$ cat config.mk
export PLATFORM = ihp-sg13g2
export DESIGN_NAME = rtc_clock_core_flat
export DESIGN_NICKNAME = d
export VERILOG_FILES = /design/src/rtl/rtc_clock_core_if.sv /design/src/rtl/rtc_clock_core.sv /design/src/flat_wrapper.sv
export SDC_FILE = /design/constraint.sdc
export NUM_CORES = 1
export LEC_CHECK = 0
export ABC_CLOCK_PERIOD_IN_PS = 1590
export BUFFER_PORTS_ARGS = -buffer_cell sg13g2_buf_2
export CAP_MARGIN = 10
export CORE_UTILIZATION = 45
export CTS_BUF_LIST = sg13g2_buf_16
export DETAILED_ROUTE_END_ITERATION = 12
export SLEW_MARGIN = 40
export SYNTH_ARGS = -nofsm -noshare
export SYNTH_HDL_FRONTEND = slang
export SYNTH_SLANG_ARGS = --single-unit
$ cat constraint.sdc
create_clock -name clk -period 1.59 [get_ports clk]
set_clock_uncertainty 0.05 [all_clocks]
set_input_delay 0.159 -clock clk [delete_from_list [all_inputs] [get_ports clk]]
set_output_delay 0.159 -clock clk [all_outputs]
set_load 0.02 [all_outputs]
$ cat src/rtl/rtc_clock_core_if.sv
// Register-write bus for rtc_clock_core: one field write per cycle while load
// is high. The driver of the bus uses the master modport. The clock core uses
// the slave modport.
interface rtc_clock_core_if;
  logic       load;
  logic [2:0] addrs;
  logic [5:0] data_in;

  modport master (output load, output addrs, output data_in);
  modport slave  (input  load, input  addrs, input  data_in);
endinterface

$ cat src/rtl/rtc_clock_core.sv
// rtc_clock_core: binary time-of-day counter driven by a clk-cycle prescaler.
// It shows BCD digits in 24-hour or 12-hour form.
// Optional feature: define RTC_ALARM_EN to build the alarm registers, the
// compare logic and the latched alarm_flag. Without the macro, addrs 3/4,
// alarm_en and alarm_ack are ignored and alarm_flag is tied low.
module rtc_clock_core #(
  parameter int TICKS_PER_SEC = 50000000
) (
  input  logic                clk,
  input  logic                reset,
  rtc_clock_core_if.slave     bus,
  input  logic                run,
  input  logic                mode_12h,
  input  logic                alarm_en,
  input  logic                alarm_ack,
  output logic [3:0]          sec_ones,
  output logic [3:0]          sec_tens,
  output logic [3:0]          min_ones,
  output logic [3:0]          min_tens,
  output logic [3:0]          hr_ones,
  output logic [3:0]          hr_tens,
  output logic                pm,
  output logic                sec_tick,
  output logic                alarm_flag
);

  localparam int PW = (TICKS_PER_SEC > 2) ? $clog2(TICKS_PER_SEC) : 1;
  localparam logic [PW-1:0] PRESC_MAX  = PW'(TICKS_PER_SEC - 1);
  localparam logic [PW-1:0] PRESC_ONE  = PW'(1);
  localparam logic [PW-1:0] PRESC_ZERO = PW'(0);

  // Binary 0..59 to packed BCD {tens, ones}, built from compares instead of a divider.
  function automatic logic [7:0] bin_to_bcd(input logic [5:0] v);
    logic [3:0] tens;
    logic [3:0] ones;
    if (v >= 6'd50) begin
      tens = 4'd5; ones = 4'(v - 6'd50);
    end else if (v >= 6'd40) begin
      tens = 4'd4; ones = 4'(v - 6'd40);
    end else if (v >= 6'd30) begin
      tens = 4'd3; ones = 4'(v - 6'd30);
    end else if (v >= 6'd20) begin
      tens = 4'd2; ones = 4'(v - 6'd20);
    end else if (v >= 6'd10) begin
      tens = 4'd1; ones = 4'(v - 6'd10);
    end else begin
      tens = 4'd0; ones = v[3:0];
    end
    return {tens, ones};
  endfunction

  logic [PW-1:0] presc_r;
  logic [PW-1:0] presc_nxt_s;
  logic [5:0]    sec_r;
  logic [5:0]    min_r;
  logic [4:0]    hour_r;
  logic          sec_tick_r;

  logic          tick_s;
  logic          ld_sec_s;
  logic          ld_min_s;
  logic          ld_hour_s;
  logic          time_ld_s;
  logic [5:0]    tk_sec_s;
  logic [5:0]    tk_min_s;
  logic [4:0]    tk_hour_s;
  logic          sec_carry_s;
  logic          min_carry_s;
  logic [5:0]    sec_nxt_s;
  logic [5:0]    min_nxt_s;
  logic [4:0]    hour_nxt_s;
  logic [4:0]    disp_hour_s;
  logic          pm_s;
  logic [7:0]    sec_bcd_s;
  logic [7:0]    min_bcd_s;
  logic [7:0]    hour_bcd_s;

  // The tick is the cycle in which the running prescaler wraps.
  assign tick_s    = run & (presc_r == PRESC_MAX);
  assign ld_sec_s  = bus.load & (bus.addrs == 3'd0) & (bus.data_in <= 6'd59);
  assign ld_min_s  = bus.load & (bus.addrs == 3'd1) & (bus.data_in <= 6'd59);
  assign ld_hour_s = bus.load & (bus.addrs == 3'd2) & (bus.data_in <= 6'd23);
  assign time_ld_s = ld_sec_s | ld_min_s | ld_hour_s;

  // Prescaler next value: a seconds write restarts the second; run=0 freezes it.
  always_comb begin
    presc_nxt_s = presc_r;
    if (ld_sec_s) begin
      presc_nxt_s = PRESC_ZERO;
    end else if (tick_s) begin
      presc_nxt_s = PRESC_ZERO;
    end else if (run) begin
      presc_nxt_s = presc_r + PRESC_ONE;
    end else begin
      presc_nxt_s = presc_r;
    end
  end

  // Free-running seconds/minutes/hours advance with the carry chain.
  always_comb begin
    tk_sec_s    = sec_r;
    tk_min_s    = min_r;
    tk_hour_s   = hour_r;
    sec_carry_s = 1'b0;
    min_carry_s = 1'b0;
    if (tick_s) begin
      if (sec_r == 6'd59) begin
        tk_sec_s    = 6'd0;
        sec_carry_s = 1'b1;
      end else begin
        tk_sec_s    = sec_r + 6'd1;
      end
    end else begin
      tk_sec_s = sec_r;
    end
    if (sec_carry_s) begin
      if (min_r == 6'd59) begin
        tk_min_s    = 6'd0;
        min_carry_s = 1'b1;
      end else begin
        tk_min_s    = min_r + 6'd1;
      end
    end else begin
      tk_min_s = min_r;
    end
    if (min_carry_s) begin
      if (hour_r == 5'd23) begin
        tk_hour_s = 5'd0;
      end else begin
        tk_hour_s = hour_r + 5'd1;
      end
    end else begin
      tk_hour_s = hour_r;
    end
  end

  // A write overrides its field. Fields above it keep their old value, so no
  // carry leaves the written field and carries into it are dropped.
  always_comb begin
    sec_nxt_s  = tk_sec_s;
    min_nxt_s  = tk_min_s;
    hour_nxt_s = tk_hour_s;
    if (ld_sec_s) begin
      sec_nxt_s  = bus.data_in;
      min_nxt_s  = min_r;
      hour_nxt_s = hour_r;
    end else if (ld_min_s) begin
      min_nxt_s  = bus.data_in;
      hour_nxt_s = hour_r;
    end else if (ld_hour_s) begin
      hour_nxt_s = bus.data_in[4:0];
    end else begin
      sec_nxt_s  = tk_sec_s;
      min_nxt_s  = tk_min_s;
      hour_nxt_s = tk_hour_s;
    end
  end

  // Time-of-day, prescaler and seconds-pulse registers.
  always_ff @(posedge clk or negedge reset) begin
    if (!reset) begin
      presc_r    <= PRESC_ZERO;
      sec_r      <= 6'd0;
      min_r      <= 6'd0;
      hour_r     <= 5'd0;
      sec_tick_r <= 1'b0;
    end else begin
      presc_r    <= presc_nxt_s;
      sec_r      <= sec_nxt_s;
      min_r      <= min_nxt_s;
      hour_r     <= hour_nxt_s;
      sec_tick_r <= tick_s;
    end
  end

  // Map the 0..23 hour to the displayed hour and the pm indicator.
  always_comb begin
    disp_hour_s = hour_r;
    pm_s        = 1'b0;
    if (mode_12h) begin
      pm_s = (hour_r >= 5'd12);
      if (hour_r == 5'd0) begin
        disp_hour_s = 5'd12;
      end else if (hour_r > 5'd12) begin
        disp_hour_s = hour_r - 5'd12;
      end else begin
        disp_hour_s = hour_r;
      end
    end else begin
      disp_hour_s = hour_r;
      pm_s        = 1'b0;
    end
  end

  assign sec_bcd_s  = bin_to_bcd(sec_r);
  assign min_bcd_s  = bin_to_bcd(min_r);
  assign hour_bcd_s = bin_to_bcd({1'b0, disp_hour_s});

  assign sec_tens = sec_bcd_s[7:4];
  assign sec_ones = sec_bcd_s[3:0];
  assign min_tens = min_bcd_s[7:4];
  assign min_ones = min_bcd_s[3:0];
  assign hr_tens  = hour_bcd_s[7:4];
  assign hr_ones  = hour_bcd_s[3:0];
  assign pm       = pm_s;
  assign sec_tick = sec_tick_r;

`ifdef RTC_ALARM_EN
  logic [5:0] alarm_min_r;
  logic [4:0] alarm_hour_r;
  logic       alarm_flag_r;
  logic       alarm_flag_nxt_s;
  logic       alarm_hit_s;
  logic       ld_amin_s;
  logic       ld_ahour_s;

  assign ld_amin_s  = bus.load & (bus.addrs == 3'd3) & (bus.data_in <= 6'd59);
  assign ld_ahour_s = bus.load & (bus.addrs == 3'd4) & (bus.data_in <= 6'd23);

  // Only counting can trigger the alarm. A write that lands on the alarm time does not.
  assign alarm_hit_s = alarm_en & tick_s & ~time_ld_s & (sec_nxt_s == 6'd0) &
                       (min_nxt_s == alarm_min_r) & (hour_nxt_s == alarm_hour_r);

  // Alarm time registers are loaded through the field bus.
  always_ff @(posedge clk or negedge reset) begin
    if (!reset) begin
      alarm_min_r  <= 6'd0;
      alarm_hour_r <= 5'd0;
    end else begin
      if (ld_amin_s) begin
        alarm_min_r <= bus.data_in;
      end else begin
        alarm_min_r <= alarm_min_r;
      end
      if (ld_ahour_s) begin
        alarm_hour_r <= bus.data_in[4:0];
      end else begin
        alarm_hour_r <= alarm_hour_r;
      end
    end
  end

  // A set has priority over an ack. Disarming also clears the flag.
  always_comb begin
    alarm_flag_nxt_s = alarm_flag_r;
    if (alarm_hit_s) begin
      alarm_flag_nxt_s = 1'b1;
    end else if (alarm_ack || !alarm_en) begin
      alarm_flag_nxt_s = 1'b0;
    end else begin
      alarm_flag_nxt_s = alarm_flag_r;
    end
  end

  // Latched alarm indication.
  always_ff @(posedge clk or negedge reset) begin
    if (!reset) begin
      alarm_flag_r <= 1'b0;
    end else begin
      alarm_flag_r <= alarm_flag_nxt_s;
    end
  end

  assign alarm_flag = alarm_flag_r;
`else
  logic alarm_unused_s;
  assign alarm_unused_s = alarm_en ^ alarm_ack ^ time_ld_s;
  assign alarm_flag     = 1'b0;
`endif

endmodule

$ cat src/flat_wrapper.sv
// flat-port wrapper written by rule: the top's interface ports become plain ports
module rtc_clock_core_flat 
#(
  parameter int TICKS_PER_SEC = 50000000
)
  (clk, reset, run, mode_12h, alarm_en, alarm_ack, sec_ones, sec_tens, min_ones, min_tens, hr_ones, hr_tens, pm, sec_tick, alarm_flag, bus_load, bus_addrs, bus_data_in);
  rtc_clock_core_if bus_i ();
  input  logic clk;
  input  logic reset;
  input  logic run;
  input  logic mode_12h;
  input  logic alarm_en;
  input  logic alarm_ack;
  output logic [3:0] sec_ones;
  output logic [3:0] sec_tens;
  output logic [3:0] min_ones;
  output logic [3:0] min_tens;
  output logic [3:0] hr_ones;
  output logic [3:0] hr_tens;
  output logic pm;
  output logic sec_tick;
  output logic alarm_flag;
  input wire logic [$bits(bus_i.load)-1:0] bus_load;
  input wire logic [$bits(bus_i.addrs)-1:0] bus_addrs;
  input wire logic [$bits(bus_i.data_in)-1:0] bus_data_in;
  assign bus_i.load = bus_load;
  assign bus_i.addrs = bus_addrs;
  assign bus_i.data_in = bus_data_in;
  rtc_clock_core #(.TICKS_PER_SEC(TICKS_PER_SEC)) u_core (.clk(clk), .reset(reset), .bus(bus_i), .run(run), .mode_12h(mode_12h), .alarm_en(alarm_en), .alarm_ack(alarm_ack), .sec_ones(sec_ones), .sec_tens(sec_tens), .min_ones(min_ones), .min_tens(min_tens), .hr_ones(hr_ones), .hr_tens(hr_tens), .pm(pm), .sec_tick(sec_tick), .alarm_flag(alarm_flag));
endmodule
==> reports/results.ini, run 1 <==
[run_status]
outcome=completed

[sta]
tightest_slew_ns=0.356
finalSetupViolCount=0
hold_ws_ns=0.146
fmax_mhz=669
maxSlewViolCount=0
drv_fanout=0
relSlewSlack_pct=85.8
hold_viol=0
min_period_over_period_pct=94.0
fin_tns_setup_ns=0
min_period_ns=1.49
grt_setup_unrepaired=no

[die]
initial_core_util_pct=45.9
die_h_um=154
rows=31
ios=43
fp.dieW_um=154
core_area_sq_um=13800
die-area_sq_um=23600
tap_cells=0

[layout]
layout_common_cells=56 x buf_1, 54 x nand2_1, 54 x o21ai_1, 45 x nor2_1, 44 x dfrbpq_1
n_fill_cell=824
fin_cells=544
drive_above_1_share_pct=10.5
final_common_cell=buf_1
fin_nets=558
n_antenna_cell=0
syn_to_final_growth_pct=12.2

[synthesis]
syn_inst=480
ys_ff_latch=44
yosys_warnings=1
yosysUniqueCellTypes=32
synthesis.area_sq_um=6350
yosysSeqAreaShare_pct=34.0
syn_avg_cell_area_sq_um=13.2

[worst_setup_path]
startpoint_type=register
critPathMaxFanout=6
arrival_ns=1.49
worstPathRequired_ns=1.58
crit_path_end_kind=register
crit_type=reg -> reg

[clock_tree]
cts_made_buffers=9
clock-sinks=44
clkSlewWorstSetupHoldPaths_ns=0.02
cts_max_level=3
clock_latency_ns=0.16
clockBufferDepth=2
cts_root_buffer=buf_16
cts_tree=built

[grt]
metal3_usage_pct=11.2
grt_start_max_net_pins=9
antenna_found_initial=0
grt_pass1_wl_mm=21.0
overflow=0
grtUsagemetal4_pct=0
track_usage_pct=7.49
use_metal2_pct=19.7
grt_pass1_vias=3503
grt.busiest_layer=Metal2

[route]
vias_per_cell=6.49
dr_total_vias=3529
ant_nets=0
drt-total-wl_mm=12.7
first_pass_iters=4
drt_iter0_drc=274
drc=0
avgRoutedWirePerCell_um=23.3

[pwr]
p_sw_share_pct=25.2
p_comb_share_pct=21.5
p_int_mw=2.85
total_power_mw=3.81
p_switching_mw=0.959
p_clk_share_pct=31.3
p_seq_share_pct=47.2
irDropWorstVdd_mv=10.8
p_leak_nw=452
cellPowerDensity_nw_per_um2=534

[placed_design]
gp_congestion=0.470
portBuffers=35
dp.cells=530
hpwl_mm=9.86

[min_path]
min_path_type=in -> reg

[run]
cap_violations=0

==> power by group through the flow <==
stage,logic [mW],clock network (mW),registers (mW)
2_1_floorplan,0.646,0,1.74
6_report,0.817,1.19,1.80
5_1_grt,0.906,1.25,1.82
4_1_cts,0.821,1.21,1.80
3_3_place_gp,0.795,0,1.80
3_5_place_dp,0.815,0,1.81
==> worst max-delay path, cell delays in order, from the launching register on <==
cell and delay (ns):
dfrbpq_1 0.22, and4_1 0.21, nand4_1 0.16, or4_1 0.32, buf_1 0.14, or4_1 0.22
nand3_1 0.04
==> layer usage <==
layer	routed length, um	part of all wire, %	up-vias
Metal2	7050	56	1610
Metal5	3	0.024	-
Metal1	-	-	1831
Metal3	5270	42	86
Metal4	363	2.9	2
==> final timing paths <==
kind	startpoint	to	slack (ns)	depth (start not counted)
setup / recovery	u_core.presc_r[13]	u_core.hour_r[2]	0.1	6
hold / removal	bus_data_in[1]	u_core.sec_r[1]	0.15	3
setup reg to reg	u_core.presc_r[13]	u_core.hour_r[2]	0.1	6
hold reg to reg	u_core.presc_r[11]	u_core.presc_r[11]	0.27	2
max in group asynchronous	reset	u_core.min_r[1]	0.84	3
min in group asynchronous	reset	u_core.presc_r[22]	0.20	1
==> synth_stat cells (all sizes together) <==
library cell	number	area share, %
and2	3	0.43
nand3b	4	0.80
and4	5	1.1
nand2	54	6.2
or3	8	1.6
nor3	24	3.7
and3	6	1.2
nor4	15	3.4
nor2	45	5.1
a21o	5	1.0
nor2b	16	2.3
o21ai	54	7.7
inv	19	1.6
nand2b	9	1.3
xnor2	10	2.3
mux2	6	1.7
nand4	18	3.1
a22oi	12	2.1
or2	7	1.0
a221oi	2	0.46
tielo	1	0.11
nand3	29	4.1
buf	48	7.2
or4	6	1.4
a21oi	20	2.9
xor2	10	2.3
dfrbpq	44	34
==> per-stage QoR <==
stage | utilization, % | worst slack, ns | cell area [sq um]
after global placement | 48.3 | 0.143 | 6680
after global routing | 51.5 | 0.00509 | 7120
after floorplan | - | 0.203 | 6380
final | 51.5 | 0.0955 | 7120
after CTS | 51.4 | 0.101 | 7110
after detailed placement | 48.3 | 0.0978 | 6680
==> cells by family after synthesis <==
group	count (synthesis)	synth area share, %
other cells	1	0.114
mux	6	1.71
compound gates	93	14.1
xor+xnor	20	4.57
flops	44	34.0
buf+inv	67	8.80
simple gates	249	36.8
==> timing repair <==
item,4_1_cts,5_1_grt
setup endpoints to repair,0,4
endpoints found under the hold margin,0,0
hold buffers,0,0
setup buffers,0,1
resized for setup,0,2
==> layout make-up <==
cell class / instances / area [sq um] / share of cell area, %
clock inverters: 4 / 21.8 / 0.306
clock buffers: 9 / 408 / 5.73
inverters: 19 / 103 / 1.45
multi-input cells: 368 / 3630 / 51.0
tie cells: 5 / 36.3 / 0.509
flip-flops and latches: 44 / 2160 / 30.3
repair buffers: 95 / 766 / 10.7
==> registers in the layout (all words and copies together) (netlist names) <==
name / count
u_core.sec_r: 6
u_core.hour_r: 5
u_core.sec_tick: 1
u_core.min_r: 6
u_core.presc_r: 26
Power figures use the tool's default switching activity.
==> inputs of run 2 (changes only) <==
--- a/config.mk
+++ b/config.mk
@@ -5,9 +5,10 @@
 export SDC_FILE = /design/constraint.sdc
 export NUM_CORES = 1
 export LEC_CHECK = 0
-export ABC_CLOCK_PERIOD_IN_PS = 1590
+export ABC_CLOCK_PERIOD_IN_PS = 1400
 export BUFFER_PORTS_ARGS = -buffer_cell sg13g2_buf_2
 export CAP_MARGIN = 10
+export CORE_ASPECT_RATIO = 0.5
 export CORE_UTILIZATION = 45
 export CTS_BUF_LIST = sg13g2_buf_16
 export DETAILED_ROUTE_END_ITERATION = 12
==> constraint.sdc (replaced) <==
create_clock -name clk -period 1.4 [get_ports clk]
set_clock_uncertainty 0.05 [all_clocks]
set_input_delay 0.14 -clock clk [delete_from_list [all_inputs] [get_ports clk]]
set_output_delay 0.14 -clock clk [all_outputs]
set_load 0.02 [all_outputs]
==> run 2 against run 1 <==
Effect of this change:
- via count rose by 1.6%
- sequential share of layout area shrank 1.9 points
- first-iteration DRC count decreased by 15%
- clock-buffer cell count did not move
- sequential cell count is the same
- largest cell class unchanged
- worst hold slack lost 0.035 ns
- die area rose by 2.1%
- routed wire length shrank 0.17%
==> reports/results.ini, run 2 (synthesis results as in run 1) <==
[die]
core_area_sq_um=13300
tap_cells=0
die_h_um=119
fp.dieW_um=203
ios=43
rows=21
initial_core_util_pct=47.7
die-area_sq_um=24200

[grt]
grt_pass1_wl_mm=20.4
overflow=0
antenna_found_initial=0
grt_pass1_vias=3509
grt_start_max_net_pins=9
track_usage_pct=6.98

[route]
ant_nets=0
drt-total-wl_mm=12.7
wl_metal2_mm=6.62
wl_metal3_mm=5.77
drt_iter0_drc=234
avgRoutedWirePerCell_um=21.6
wl_metal4_um=239
first_pass_iters=4
vias_per_cell=6.12
drc=0
top_layer=Metal5
dr_total_vias=3587

[sta]
relSlewSlack_pct=84.7
fmax_mhz=759
grt_setup_unrepaired=yes
fin_ws_ns=0.0820
min_period_over_period_pct=94.1
hold_viol=0
maxSlewViolCount=0
finalSetupViolCount=0
drv_fanout=0
min_period_ns=1.32
tightest_slew_ns=0.383
hold_ws_ns=0.111

[clock_tree]
clock-sinks=44
cts_max_level=3
cts_root_buffer=buf_16
clkSlewWorstSetupHoldPaths_ns=0.02
cts_tree=built
ctsHoldBuffers=0
clockBufferDepth=2
clock_latency_ns=0.16
cts_made_buffers=9

[layout]
fin_util_pct=57.4
fin_nets=600
final_common_cell=buf_1
syn_to_final_growth_pct=20.3
fin_cells=586
reg.largest.list=u_core.presc_r (26), u_core.min_r (6), u_core.sec_r (6)
n_antenna_cell=0
drive_above_1_share_pct=14.8
regMostFlops=u_core.presc_r
layout_common_cells=81 x buf_1, 54 x nand2_1, 54 x o21ai_1, 45 x buf_2, 43 x nor2_1
final_cell_area_sq_um=7640
largest_reg_flops=26

[pwr]
irDropWorstVdd_mv=9.63
p_leak_nw=388
cellPowerDensity_nw_per_um2=575

[placed_design]
gp_congestion=0.474
hpwl_mm=9.68
dp.cells=560
portBuffers=35
place_ws_ns=0.00851
postPlaceCellArea_sq_um=6960

[worst_setup_path]
worstPathRequired_ns=1.21
crit_path_end_kind=primary output
critPathMaxFanout=6
startpoint_type=register
arrival_ns=1.13
crit_type=reg -> out

[min_path]
min_path_type=in -> reg

[run_status]
outcome=completed

[run]
cap_violations=0

-- run 2: changes by cell type in the layout (fill, tap and decap cells not counted), sizes merged --
cell	delta
buf	+42
-- run 2: worst paths after layout --
kind,startpoint,endpoint,slack (ns),depth (start not counted)
worst min register to register,u_core.presc_r[18],u_core.presc_r[18],0.29,2
worst max register to register,u_core.presc_r[15],u_core.sec_r[4],0.08,8
max in group asynchronous,reset,u_core.sec_tick,0.76,3
min in group asynchronous,reset,u_core.presc_r[12],0.14,1
worst min-delay path,bus_data_in[0],u_core.sec_r[0],0.11,3
worst max-delay path,u_core.sec_r[3],sec_ones[1],0.08,7
-- run 2: final cells by class --
| class | instances | area [sq um] |
|---|---|---|
| fillers | 775 | 5660 |
| multi-input cells | 368 | 3670 |
| flip-flops and latches | 44 | 2170 |
| repair buffers | 137 | 1230 |
| clock buffers | 9 | 408 |
| inverters | 19 | 105 |
| tie cells | 5 | 36.3 |
| clock inverters | 4 | 21.8 |
-- run 2: routing by layer --
layer   track usage (%)  vias to the layer above
Metal1                -                     1912
Metal2             17.2                     1603
Metal3             11.4                       63
Metal4                0                        9
Metal5                0                        -
-- run 2: through the flow --
step           setup TNS, ns  total power, mW
6_report                   0             4.39
5_1_grt              -0.0586             4.59
4_1_cts                    0             4.37
3_5_place_dp               0             3.00
3_3_place_gp               0             2.99
2_1_floorplan              0             2.71
-- run 2: worst max-delay path, cell delays in order (launching register included) --
cell      delay, ns
dfrbpq_1       0.18
buf_1          0.13
buf_2          0.13
xnor2_1        0.07
or3_1          0.15
o21ai_1        0.06
xor2_1         0.13
buf_2          0.11
-- run 2: timing repair --
item / in CTS / in global routing
setup buffers: 0 / 13
gates resized for setup: 2 / 29
pin swaps: 0 / 13
endpoints found under the setup margin: 2 / 30
-- run 2: report_power, final --
group	internal [mW]	switching [mW]
combinational	0.437	0.579
clock	0.942	0.412
sequential	1.91	0.109
